## src/rtl/itoa_converter.sv

```systemverilog
// Integer-to-ASCII converter: repeated bit-serial restoring division by the base,
// then a sop/eop-framed byte stream (base byte first, digits MSB first).
module itoa_converter #(
   parameter int NUM_WIDTH  = 32,
   parameter int DATA_WIDTH = 8
) (
   input  logic                  clk,
   input  logic                  rst,
   input  logic [NUM_WIDTH-1:0]  number,
   input  logic [DATA_WIDTH-1:0] base,
   input  logic                  start,
   output logic                  ready,
   output logic [DATA_WIDTH-1:0] data,
   output logic                  sop,
   output logic                  eop,
   output logic                  error
);

   localparam int BW = $clog2(NUM_WIDTH);
   localparam int CW = $clog2(NUM_WIDTH + 1);

   typedef enum logic [2:0] {S_IDLE, S_DIVIDE, S_EMIT_SOP, S_EMIT_DIG, S_ERR} state_t;

   state_t                r_state, w_state_nxt;
   logic [NUM_WIDTH-1:0]  r_dividend;
   logic [3:0]            r_rem;
   logic [3:0]            r_base;
   logic [BW-1:0]         r_bit;
   logic [CW-1:0]         r_cnt;
   logic [3:0]            r_buf [NUM_WIDTH];
   logic [DATA_WIDTH-1:0] r_data, w_data_nxt;
   logic                  r_sop, w_sop_nxt;
   logic                  r_eop, w_eop_nxt;
   logic                  r_error, w_error_nxt;

   logic [4:0]            w_rem_sh;
   logic                  w_qbit;
   logic [3:0]            w_rem_nxt;
   logic [NUM_WIDTH-1:0]  w_quo;
   logic                  w_last_bit;
   logic                  w_base_ok;
   logic [BW-1:0]         w_pop_idx;
   logic [3:0]            w_digit;

   // Dividend shifts left into the remainder; quotient bits fill in from the LSB,
   // so after NUM_WIDTH steps the dividend register holds the quotient.
   assign w_rem_sh   = {r_rem, r_dividend[NUM_WIDTH-1]};
   assign w_qbit     = (w_rem_sh >= {1'b0, r_base});
   assign w_rem_nxt  = w_qbit ? 4'(w_rem_sh - {1'b0, r_base}) : w_rem_sh[3:0];
   assign w_quo      = {r_dividend[NUM_WIDTH-2:0], w_qbit};
   assign w_last_bit = (r_bit == BW'(NUM_WIDTH - 1));
   assign w_base_ok  = (base >= DATA_WIDTH'(2)) && (base <= DATA_WIDTH'(10));
   assign w_pop_idx  = BW'(r_cnt - CW'(1));
   assign w_digit    = r_buf[w_pop_idx];

   assign ready = (r_state == S_IDLE);
   assign data  = r_data;
   assign sop   = r_sop;
   assign eop   = r_eop;
   assign error = r_error;

   always_ff @(posedge clk) begin
      if (!rst) r_state <= S_IDLE;
      else      r_state <= w_state_nxt;
   end

   // Outputs are registered one cycle behind the state that produces them; EMIT_DIG
   // and ERR each hold one extra cycle so ready only returns after the last beat.
   always_comb begin
      w_state_nxt = r_state;
      w_data_nxt  = '0;
      w_sop_nxt   = 1'b0;
      w_eop_nxt   = 1'b0;
      w_error_nxt = 1'b0;
      case (r_state)
         S_IDLE:     if (start) w_state_nxt = w_base_ok ? S_DIVIDE : S_ERR;
         S_DIVIDE:   if (w_last_bit && (w_quo == '0)) w_state_nxt = S_EMIT_SOP;
         S_EMIT_SOP: begin
            w_sop_nxt   = 1'b1;
            w_data_nxt  = DATA_WIDTH'(r_base);
            w_state_nxt = S_EMIT_DIG;
         end
         S_EMIT_DIG: begin
            if (r_cnt != '0) begin
               w_data_nxt = DATA_WIDTH'(8'h30) + DATA_WIDTH'(w_digit);
               w_eop_nxt  = (r_cnt == CW'(1));
            end else begin
               w_state_nxt = S_IDLE;
            end
         end
         S_ERR: begin
            if (!r_error) w_error_nxt = 1'b1;
            else          w_state_nxt = S_IDLE;
         end
         default:    w_state_nxt = S_IDLE;
      endcase
   end

   always_ff @(posedge clk) begin
      if (!rst) begin
         r_data  <= '0;
         r_sop   <= 1'b0;
         r_eop   <= 1'b0;
         r_error <= 1'b0;
      end else begin
         r_data  <= w_data_nxt;
         r_sop   <= w_sop_nxt;
         r_eop   <= w_eop_nxt;
         r_error <= w_error_nxt;
      end
   end

   always_ff @(posedge clk) begin
      if (!rst) begin
         r_dividend <= '0;
         r_rem      <= '0;
         r_base     <= '0;
         r_bit      <= '0;
         r_cnt      <= '0;
         for (int unsigned i = 0; i < NUM_WIDTH; i++) r_buf[i] <= '0;
      end else begin
         case (r_state)
            S_IDLE: begin
               if (start) begin
                  r_dividend <= number;
                  r_base     <= base[3:0];
                  r_rem      <= '0;
                  r_bit      <= '0;
                  r_cnt      <= '0;
               end
            end
            S_DIVIDE: begin
               r_dividend <= w_quo;
               if (w_last_bit) begin
                  r_buf[BW'(r_cnt)] <= w_rem_nxt;
                  r_cnt             <= r_cnt + CW'(1);
                  r_rem             <= '0;
                  r_bit             <= '0;
               end else begin
                  r_rem <= w_rem_nxt;
                  r_bit <= r_bit + BW'(1);
               end
            end
            S_EMIT_DIG: if (r_cnt != '0) r_cnt <= r_cnt - CW'(1);
            default: ;
         endcase
      end
   end

endmodule
```

## config.mk

```make
export PLATFORM = ihp-sg13g2
export DESIGN_NAME = itoa_converter
export DESIGN_NICKNAME = d
export VERILOG_FILES = /design/src/rtl/itoa_converter.sv
export SDC_FILE = /design/constraint.sdc
export NUM_CORES = 1
export LEC_CHECK = 0
export ABC_CLOCK_PERIOD_IN_PS = 1730
export BUFFER_PORTS_ARGS = -buffer_cell sg13g2_buf_2
export CORE_MARGIN = 24
export CORE_UTILIZATION = 55
export CTS_CLUSTER_SIZE = 7
export DETAILED_ROUTE_END_ITERATION = 7
export PLACE_DENSITY = 0.81
export SLEW_MARGIN = 20
export SYNTH_ARGS = -nofsm -noshare
export SYNTH_HDL_FRONTEND = slang
export SYNTH_SLANG_ARGS = --single-unit
```

## constraint.sdc

```tcl
create_clock -name clk -period 1.73 [get_ports clk]
set_input_delay 0.0865 -clock clk [delete_from_list [all_inputs] [get_ports clk]]
set_output_delay 0.0865 -clock clk [all_outputs]
set_load 0.03 [all_outputs]
```

# --- Yosys cells after proc, flatten, opt, wreduce, memory -nomap -nowiden ---
# Memory sizes are Yosys's and may differ from the RTL's.
# Cells that the tools add are included.
word_totals:
  ff_bits: 65
  latch_bits: 0
  ramBits: 128
  mem_bits_ro: 0
  input_bits: 43
  output_inout_bits: 12
  wordCells: 76
  mem_count: 1
memory_table:
  columns: ["memory", "depth", "width", "read_ports", "rd_ports_with_merged_regs", "wr", "line", "text"]
  rows:
  - ["r_buf", 32, 4, 1, 0, 32, "30", "logic [3:0] r_buf [NUM_WIDTH];"]
op_classes:
  add_sub_neg: 5
  mul: 0
  div: 0
  magnitude_cmp: 3
  n_eq_ne: 12
  shifts: 0
  mux: 31
  bitwise: 0
  n_reduce_logical: 14
op_table:
  columns: ["cell", "count"]
  rows:
  - ["case mux 32 bit (2 select lines)", 1]
  - ["zero test 32 bit", 1]
  - ["two-way mux 32 bit", 1]
  - ["two-way mux 6 bit", 3]
  - ["case mux 6 bit (3 select lines)", 1]
  - ["two-way mux 4 bit", 4]
  - ["two-way mux 3 bit", 5]
  - ["two-way mux 5 bit", 3]
  - ["case mux 3 bit (5 select lines)", 1]
  - ["case mux 7 bit (2 select lines)", 1]
  - ["!= test 2 bit, second input constant", 6]
  - ["case mux 5 bit (2 select lines)", 1]
  - ["greater-or-equal comparator 8 x 2 -> 1 bit, second input constant", 1]
  - ["less-or-equal comparator 8 x 4 -> 1 bit, second input constant", 1]
  - ["two-way mux 1 bit", 8]
  - ["case mux 4 bit (2 select lines)", 1]
  - ["AND reduction 4 bit", 2]
  - ["adder 6 x 4 -> 7 bit, first input constant", 1]
  - ["two-way mux 7 bit", 1]
  - ["adder 6 x 1 -> 6 bit, second input constant", 1]
  - ["equality test 3 x 2 -> 1 bit, second input constant", 2]
  - ["equality test 6 x 1 -> 1 bit, second input constant", 1]
  - ["AND reduction 2 bit", 3]
  - ["nonzero test 6 bit", 1]
  - ["13 further kinds", 14]

# --- Logic depth before layout (Yosys ltp) ---
# Gate-level depths: netlist (run 1).
depth:
  depth_word: 7
  depth_mapped: 10
  depth_no_buf: 6

# --- Worst setup path after synthesis (run 1) ---
# Ideal clock, no wire load.
synth_timing:
  path_kind: "reg2reg"
  from: "reg r_base[1]"
  to: "mem r_buf[2][3]"
  setup_ps: 129
  arrival_ps: 1196
  required_ps: 1601
  path_slack_ps: 406
  stages_incl_launch_ff: 10
  n_path_buf: 3
  period_less_slack_ps: 1324
  cell_sequence: "dfrbpq_1 > buf_16 > nor2b_2 > a221oi_1 > nand3_1 > xnor2_1 > mux2_1 > buf_4 > buf_8 > o21ai_1"
synth_lines:
  columns: ["item", "line", "text"]
  rows:
  - ["from (decl)", "27", "logic [3:0] r_base;"]
  - ["from (signal assigned)", "126", "r_base <= base[3:0];"]
  - ["to (decl)", "30", null]

==> results of run 1 <==
## routing by layer
layer / global-route usage, % / wire length (um) / vias to the layer above
Metal1: - / - / 4430
Metal2: 22.5 / 18700 / 4071
Metal3: 13.7 / 15600 / 299
Metal4: 0.169 / 1750 / 4
Metal5: 0 / 21 / -
## final cells by class
type,instances,area [um2]
Clock inverter,2,10.9
Fill cell,1434,10300
Clock buffer,49,1500
Tie cell,192,1390
Sequential cell,190,9310
Inverter,16,88.9
Timing Repair Buffer,221,2160
Multi-Input combinational cell,741,7640
## cell usage after synthesis (all sizes together)
master / n / area [um2]
dfrbpq: 190 / 9310
nand3: 163 / 1480
o21ai: 162 / 1470
nand2: 152 / 1190
buf: 100 / 1270
a21oi: 84 / 762
nor2: 51 / 377
mux4: 32 / 1220
inv: 16 / 88.9
nand4: 10 / 109
nor3: 10 / 120
nor4: 10 / 120
and2: 8 / 72.6
nor2b: 8 / 83.5
a22oi: 7 / 75.9
nand2b: 7 / 63.5
xnor2: 7 / 102
a21o: 6 / 76.2
or4: 6 / 87.1
nand3b: 5 / 63.5
or2: 4 / 38.1
and3: 3 / 38.1
a221oi: 2 / 29.0
mux2: 2 / 36.3
or3: 1 / 12.7
tiehi: 1 / 7.26
tielo: 1 / 7.26
xor2: 1 / 14.5
## worst max-delay path by stage
stage	cells past startpoint	end	startpoint	slack (ns)
6_report	9	r_buf[19][3]	r_cnt[0]	0.12
3_5_place_dp	7	r_buf[23][3]	r_base[0]	0.12
5_1_grt	8	r_buf[26][2]	r_bit[2]	-0.02
4_1_cts	7	r_buf[8][3]	r_base[0]	0.09
3_3_place_gp	7	r_buf[1][3]	r_base[0]	0.17
2_1_floorplan	9	r_buf[2][3]	r_base[1]	0.41
## registers in the layout, indices dropped and copies added, names as in the netlist
signal / flops
eop: 1
r_state: 3
r_base: 4
data: 5
error: 1
r_dividend: 32
r_bit: 5
r_rem: 4
r_buf: 128
r_cnt: 6
sop: 1
## cell families after synthesis
kind of cell / after synthesis / share of synthesized area, %
AND/OR/NAND/NOR: 438 / 21.0
AO/OA/AOI/OAI: 261 / 13.2
flip-flops: 190 / 50.8
buffers and inverters: 116 / 7.42
multiplexers: 34 / 6.85
XOR/XNOR: 8 / 0.634
other: 2 / 0.0792
## worst reg2reg max path: stages (launching register included)
cell	delay [ns]
dfrbpq_1	0.29
buf_4	0.21
buf_4	0.17
nand2_1	0.11
nor3_1	0.11
buf_2	0.19
nand3_1	0.12
buf_1	0.16
nand3_1	0.08
o21ai_1	0.05
## stage by stage
stage	util [%]	hold WS [ns]	area, um2	worst slack, ns	setup TNS (ns)
finish	68.2	0.0289	22100	0.116	0
global route	68.2	0.00793	22100	-0.0166	-0.0166
CTS	68.0	0.00986	22000	0.0855	0
detailed placement	61.5	0.282	19900	0.120	0
global placement	61.5	0.277	19900	0.169	0
floorplan	-	0.192	19700	0.406	0
## what timing repair did
item	4_1_cts	5_1_grt
resized for setup	0	5
setup buffers	0	6
endpoints found under the setup margin	0	48
hold buffers	37	0
endpoints found under the hold margin	36	0
## where the power goes
group | internal (uW) | switching [uW]
sequential | 6020 | 32.2
clock | 2750 | 1370
combinational | 189 | 285
total | 8950 | 1690
==> flow_summary_export.csv, run 1 <==
group,metric,value,unit
grt,grt_pass1_vias,8582,
sta,slew_viol_final,0,
drt,vias,8804,
min_path,hold_end,"r_dividend[0]",
power,power_density,481,mW/mm2
grt,antenna_found_initial,0,
power,peakVddDrop,0.00796,V
grt,grt_max_degree,17,
critical_path,critPathSlowestCell,"dfrbpq_1",
synthesis,ys_warn_count,1,
placement,routabilityCongestion,0.508,
critical_path,worstSetupPathType,"reg -> reg",
critical_path,r2r_setup_slack,0.12,ns
status,violations,"max-fanout violations",
critical_path,cp.arrival,1.87,ns
finish,final_cells,1411,
synthesis,synth_cell_types,39,
critical_path,crit_fanout,8,
floorplan,core_region_area,0.0324,mm2
placement,dpl.hpwl,26.0,mm
min_path,hp-class,"in -> reg",
critical_path,path_buf_inv,4,
clocking,htree_num_levels,5,
critical_path,cp-start-kind,"flip-flop",
synthesis,syn_inst,1049,
drt,wl_per_cell,25.6,um
floorplan,die-area,0.0531,mm2
critical_path,critical_path.top_delay_family,"buffers and inverters",
floorplan,tap_cells,0,
clocking,cts.sinks,190,
synthesis,seq_area_frac_synth,50.8,%
power,p_leak,0.793,uW
synthesis,ys_ff_latch,190,
drt,wl,36.1,mm
clocking,clock_latency,0.38,ns
grt,grt_usage,8.84,%
clocking,clockRootBuffer,"buf_8",
sta,tightest_slew,0.355,ns
status,status,"finished, violations left",
clocking,path_clk_slew,0.03,ns
floorplan,design.portCount,55,
sta,finalCritPeriodShare,93.3,%
critical_path,rr_worst_depth,9,
clocking,cts_tree,"built",
synthesis,synth.avg_cell_area,17.5,um2
min_path,whs_path_depth,4,
grt,grt_pass1_wl,56.9,mm
critical_path,max_stage_delay,0.29,ns
critical_path,crit-reg2reg-launch,"r_cnt[0]",
floorplan,die_h,231,um
drt,drt-pass1-iter-count,5,
synthesis,syn_area,0.0183,mm2
critical_path,worstSetupEndpointType,"flip-flop",
sta,setup_viol,0,
finish,drive_above_1_share,11.5,%
finish,diodes,0,
drt,drt_iter0_drc,585,
min_path,hp-start,"number[0]",
clocking,numCtsBuffers,49,
sta,finalCriticalPeriod,1.61,ns
drt,detail-route-antenna-nets,0,
critical_path,crit_required,1.99,ns
power,p_total,10600,uW
finish,area_growth,20.7,%
sta,finClkSkew,0.0219,ns
flow_run,maxCapViolCount,0,
placement,dp_cells,1317,
critical_path,worst_r2r_endpoint,"r_buf[19][3]",
floorplan,start_util,56.5,%
drt,drc,0,
critical_path,crit_chain,"buf_4, buf_4, nand2_1, nor3_1, buf_2, nand3_1, buf_1, nand3_1, o21ai_1",
sta,drv_fanout,1,
finish,final_cell_mix,"dfrbpq_1 (190), tiehi (190), nand3_1 (163)",
floorplan,rows,47,
drt,vias_per_cell,6.24,
finish,nets,1454,
clocking,clk_path_buf_depth,3,
grt,gr-total-overflow,0,
sta,clock.fmax,0.620,GHz
sta,slew_headroom,85.9,%
sta,hold_viol,0,
placement,io_buffers,52,
floorplan,fp.dieW,231,um
No activity file was read; power rests on OpenSTA's default activity.
==> run 2: changes to the inputs <==
Settings changed: SETUP_SLACK_MARGIN set to 0.4.
==> flow_summary_export.csv, run 2 (synthesized netlist as in run 1, its figures left out) <==
group,metric,value,unit
status,status,"finished, violations left",
status,violations,"max-fanout violations",
drt,wl_per_cell,26.9,um
critical_path,r2r_setup_slack,0.22,ns
floorplan,fp.dieW,231,um
finish,largest_register_ffs,128,
clocking,cts_tree,"built",
critical_path,worst_r2r_endpoint,"r_buf[7][3]",
sta,drv_fanout,1,
placement,routabilityCongestion,0.508,
critical_path,worstSetupPathType,"reg -> reg",
critical_path,cp-start-kind,"flip-flop",
placement,place_ws,0.120,ns
grt,grt_pass1_vias,8880,
min_path,hp-start,"number[0]",
flow_run,maxCapViolCount,0,
power,p_leak,0.755,uW
critical_path,crit_required,1.96,ns
finish,diodes,0,
drt,drt-pass1-iter-count,4,
drt,vias_per_cell,6.35,
sta,finClkSkew,0.0326,ns
drt,wl,39.8,mm
finish,top_regs,"r_buf: 128 flops, r_dividend: 32 flops, r_cnt: 6 flops",
sta,tightest_slew,0.345,ns
critical_path,crit_fanout,6,
critical_path,critPathSlowestCell,"mux2_2",
sta,slew_viol_final,0,
clocking,path_clk_slew,0.03,ns
finish,nets,1521,
clocking,htree_num_levels,5,
drt,drc,0,
drt,drt_iter0_drc,759,
placement,io_buffers,52,
clocking,numCtsBuffers,49,
grt,grt_usage,9.30,%
sta,rsz0062_at_grt,"yes",
grt,antenna_found_initial,0,
sta,timing.final.ws_setup,0.221,ns
finish,final_cell_mix,"tiehi (190), dfrbpq_1 (179), nand3_1 (163)",
sta,clock.fmax,0.663,GHz
floorplan,core_region_area,0.0324,mm2
grt,grt_max_degree,17,
floorplan,design.portCount,55,
min_path,whs_path_depth,4,
floorplan,die-area,0.0531,mm2
finish,final_common_cell,"tiehi",
floorplan,tap_cells,0,
clocking,cts.sinks,190,
critical_path,max_stage_delay,0.31,ns
sta,slew_headroom,86.2,%
power,power_density,458,mW/mm2
finish,final_cell_area,0.0236,mm2
sta,finalCritPeriodShare,87.2,%
sta,hold_viol,0,
sta,setup_tns,0,ns
placement,place_area,0.0199,mm2
drt,vias,9392,
critical_path,cp.arrival,1.74,ns
critical_path,crit-reg2reg-launch,"r_base[0]",
power,peakVddDrop,0.00629,V
floorplan,rows,47,
finish,area_growth,28.8,%
min_path,hp-class,"in -> reg",
sta,finalCriticalPeriod,1.51,ns
clocking,clock_latency,0.39,ns
sta,setup_viol,0,
finish,fill_cells,1232,
floorplan,die_h,231,um
critical_path,crit_chain,"nor2b_2, buf_1, o21ai_1, nand3_1, xnor2_1, mux2_2, buf_8, buf_8, o21ai_1",
clocking,clk_path_buf_depth,3,
finish,drive_above_1_share,17.3,%
grt,gr-total-overflow,0,
clocking,clockRootBuffer,"buf_8",
min_path,hold_end,"r_dividend[0]",
floorplan,start_util,56.5,%
critical_path,rr_worst_depth,9,
critical_path,worstSetupEndpointType,"flip-flop",
finish,regMostFlops,"r_buf",
drt,detail-route-antenna-nets,0,
grt,grt_pass1_wl,59.7,mm
placement,dpl.hpwl,26.0,mm
run 2: cell count changes in the layout (fill, tap and decap cells not counted), moves of 5 or more:
cell and change:
nand2_1 -8, buf_2 +16, buf_4 +6, buf_1 +5
nand2_2 +8, buf_8 +31, buf_16 +8, dfrbpq_2 +11
dfrbpq_1 -11
run 2: routing by layer:
| layer | routed length [um] | vias to the layer above | GRT usage (%) |
|---|---|---|---|
| Metal5 | 36 | - | 0 |
| Metal4 | 2730 | 8 | 0.354 |
| Metal1 | - | 4564 | - |
| Metal2 | 20800 | 4357 | 24.1 |
| Metal3 | 16200 | 463 | 13.9 |
run 2: layout make-up:
type / instances / area (um2) / area share [%]
Sequential cell: 190 / 9330 / 39.5
Multi-Input combinational cell: 741 / 7720 / 32.7
Timing Repair Buffer: 288 / 3540 / 15.0
Clock buffer: 49 / 1500 / 6.38
Tie cell: 192 / 1390 / 5.91
Inverter: 16 / 92.5 / 0.392
Clock inverter: 2 / 10.9 / 0.0462
run 2: power by group:
part,switching [uW],internal [uW]
Sequential,31.1,6020
Clock,1390,2750
Combinational,321,293
run 2: critical path, delay by kind of cell, from the launching register on:
kind / cells / cell delay, ns
flip-flops: 1 / 0.19
AND/OR/NAND/NOR: 2 / 0.22
multiplexers: 1 / 0.31
XOR/XNOR: 1 / 0.12
buffers and inverters: 3 / 0.34
AO/OA/AOI/OAI: 2 / 0.17
run 2: worst max path at each step:
stage,from,end,slack (ns),cells past startpoint
after CTS,r_base[1],r_buf[24][3],0.30,8
after detailed placement,r_base[0],r_buf[23][3],0.12,7
after floorplan,r_base[1],r_buf[2][3],0.41,9
final,r_base[0],r_buf[7][3],0.22,9
after global placement,r_base[0],r_buf[1][3],0.17,7
after global routing,r_base[1],r_buf[7][1],0.12,8
run 2: per-stage QoR:
step,utilization [%],hold slack [ns],total power [uW],std cells
after global placement,61.5,0.277,6490,1315
after CTS,71.1,0.000881,10700,1451
after global routing,72.8,-0.0115,11100,1478
after floorplan,-,0.192,6440,1239
after detailed placement,61.5,0.282,6490,1317
final,72.8,0.0279,10800,1478
run 2: what timing repair did:
action / 4_1_cts / 5_1_grt
hold endpoints to repair: 36 / 1
setup buffers: 47 / 25
resized for setup: 107 / 49
cloned: 0 / 0
hold buffers: 36 / 2
pin swaps: 75 / 54
endpoints found under the setup margin: 161 / 179
==> run 3: changes to the inputs <==
Settings changed: HOLD_SLACK_MARGIN set to 0.06.
==> flow_summary_export.csv, run 3 (synthesized netlist as in run 1, its figures left out) <==
group,metric,value,unit
clocking,numCtsBuffers,49,
drt,vias_per_cell,6.33,
placement,routabilityCongestion,0.508,
sta,finClkSkew,0.0323,ns
critical_path,crit_required,1.96,ns
sta,slew_headroom,86.4,%
finish,area_growth,29.0,%
finish,regMostFlops,"r_buf",
clocking,clk_path_buf_depth,3,
finish,top_regs,"r_buf: 128 flops, r_dividend: 32 flops, r_cnt: 6 flops",
power,peakVddDrop,0.00627,V
floorplan,design.portCount,55,
grt,antenna_found_initial,0,
grt,grt_usage,9.37,%
critical_path,r2r_setup_slack,0.23,ns
critical_path,cp.arrival,1.74,ns
clocking,cts.sinks,190,
critical_path,cp-start-kind,"flip-flop",
drt,drc,0,
power,power_density,457,mW/mm2
drt,wl,40.0,mm
clocking,clockRootBuffer,"buf_8",
finish,final_common_cell,"tiehi",
sta,setup_tns,0,ns
grt,gr-total-overflow,0,
drt,wl_per_cell,27.0,um
drt,vias,9368,
status,violations,"max-fanout violations",
clocking,htree_num_levels,5,
floorplan,rows,47,
clocking,path_clk_slew,0.03,ns
finish,largest_register_ffs,128,
finish,fill_cells,1228,
finish,nets,1523,
critical_path,critPathSlowestCell,"mux2_2",
clocking,cts_tree,"built",
floorplan,fp.dieW,231,um
critical_path,critical_path.top_delay_family,"buffers and inverters",
floorplan,start_util,56.5,%
critical_path,path_buf_inv,3,
placement,place_area,0.0199,mm2
sta,finalCriticalPeriod,1.50,ns
status,status,"finished, violations left",
critical_path,crit_chain,"nor2b_2, buf_1, o21ai_1, nand3_1, xnor2_1, mux2_2, buf_8, buf_8, o21ai_1",
finish,diodes,0,
critical_path,worstSetupPathType,"reg -> reg",
finish,final_cell_mix,"tiehi (190), dfrbpq_1 (179), nand3_1 (163)",
drt,drt_iter0_drc,743,
drt,detail-route-antenna-nets,0,
flow_run,maxCapViolCount,0,
finish,drive_above_1_share,17.4,%
critical_path,crit_fanout,6,
sta,rsz0062_at_grt,"yes",
grt,grt_pass1_vias,8910,
floorplan,die_h,231,um
finish,final_cell_area,0.0236,mm2
floorplan,die-area,0.0531,mm2
sta,finalCritPeriodShare,86.9,%
floorplan,tap_cells,0,
sta,slew_viol_final,0,
sta,clock.fmax,0.665,GHz
min_path,hp-class,"in -> reg",
placement,io_buffers,52,
drt,drt-pass1-iter-count,5,
grt,grt_pass1_wl,60.1,mm
clocking,clock_latency,0.39,ns
critical_path,max_stage_delay,0.30,ns
critical_path,worstSetupEndpointType,"flip-flop",
sta,setup_viol,0,
placement,dpl.hpwl,26.0,mm
sta,tightest_slew,0.340,ns
floorplan,core_region_area,0.0324,mm2
power,p_leak,0.753,uW
sta,hold_viol,0,
sta,drv_fanout,1,
grt,grt_max_degree,17,
run 3: cell count changes in the layout (fill, tap and decap cells not counted), sizes merged:
cell         delta
dlygate4sd3     +2
buf             -1
dlygate4sd2     +1
run 3: final timing paths:
path / from / to / cells past startpoint
max reg2reg: r_base[0] / r_buf[7][3] / 9
min reg2reg: error / error / 1
max: r_base[0] / r_buf[7][3] / 9
min: base[0] / r_base[0] / 4
run 3: final cells by class:
class	instances	area, um2	share of cell area, %
multi-input cells	741	7720	32.7
inverters	16	92.5	0.392
flip-flops and latches	190	9330	39.5
clock inverters	2	10.9	0.0461
clock buffers	49	1500	6.37
tie cells	192	1390	5.90
repair buffers	290	3590	15.2
run 3: tightest hold or removal path, stage by stage:
cell and delay (ns):
dlygate4sd3_1 0.36, buf_2 0.08, nand2_1 0.04, a21oi_1 0.05
run 3: routing by layer:
| metal | wire [um] | track usage [%] | up-vias | part of all wire (%) |
|---|---|---|---|---|
| Metal1 | - | - | 4569 | - |
| Metal2 | 20800 | 24.3 | 4343 | 52 |
| Metal3 | 16400 | 13.9 | 448 | 41 |
| Metal4 | 2700 | 0.354 | 8 | 6.7 |
| Metal5 | 27 | 0 | - | 0.068 |
run 3: metrics by stage:
stage               setup WS, ns  power, uW  utilization, %  std cells  hold WS (ns)
finish                     0.226      10800            72.9       1480         0.278
global route               0.125      11100            72.9       1480         0.230
CTS                        0.295      10700            71.4       1456         0.249
detailed placement         0.120       6490            61.5       1317         0.282
global placement           0.169       6490            61.5       1315         0.277
floorplan                  0.406       6440               -       1239         0.192
run 3: where the power goes:
group | switching (uW) | total [uW] | internal (uW)
sequential | 31.1 | 6050 | 6020
combinational | 321 | 617 | 296
clock | 1390 | 4140 | 2750
total | 1740 | 10800 | 9060
run 3: what timing repair did:
action,4_1_cts,5_1_grt
endpoints found under the hold margin,41,0
gates cloned,0,0
pin swaps,75,54
endpoints found under the setup margin,161,180
setup buffers,47,24
hold buffers,41,0
resized for setup,107,52
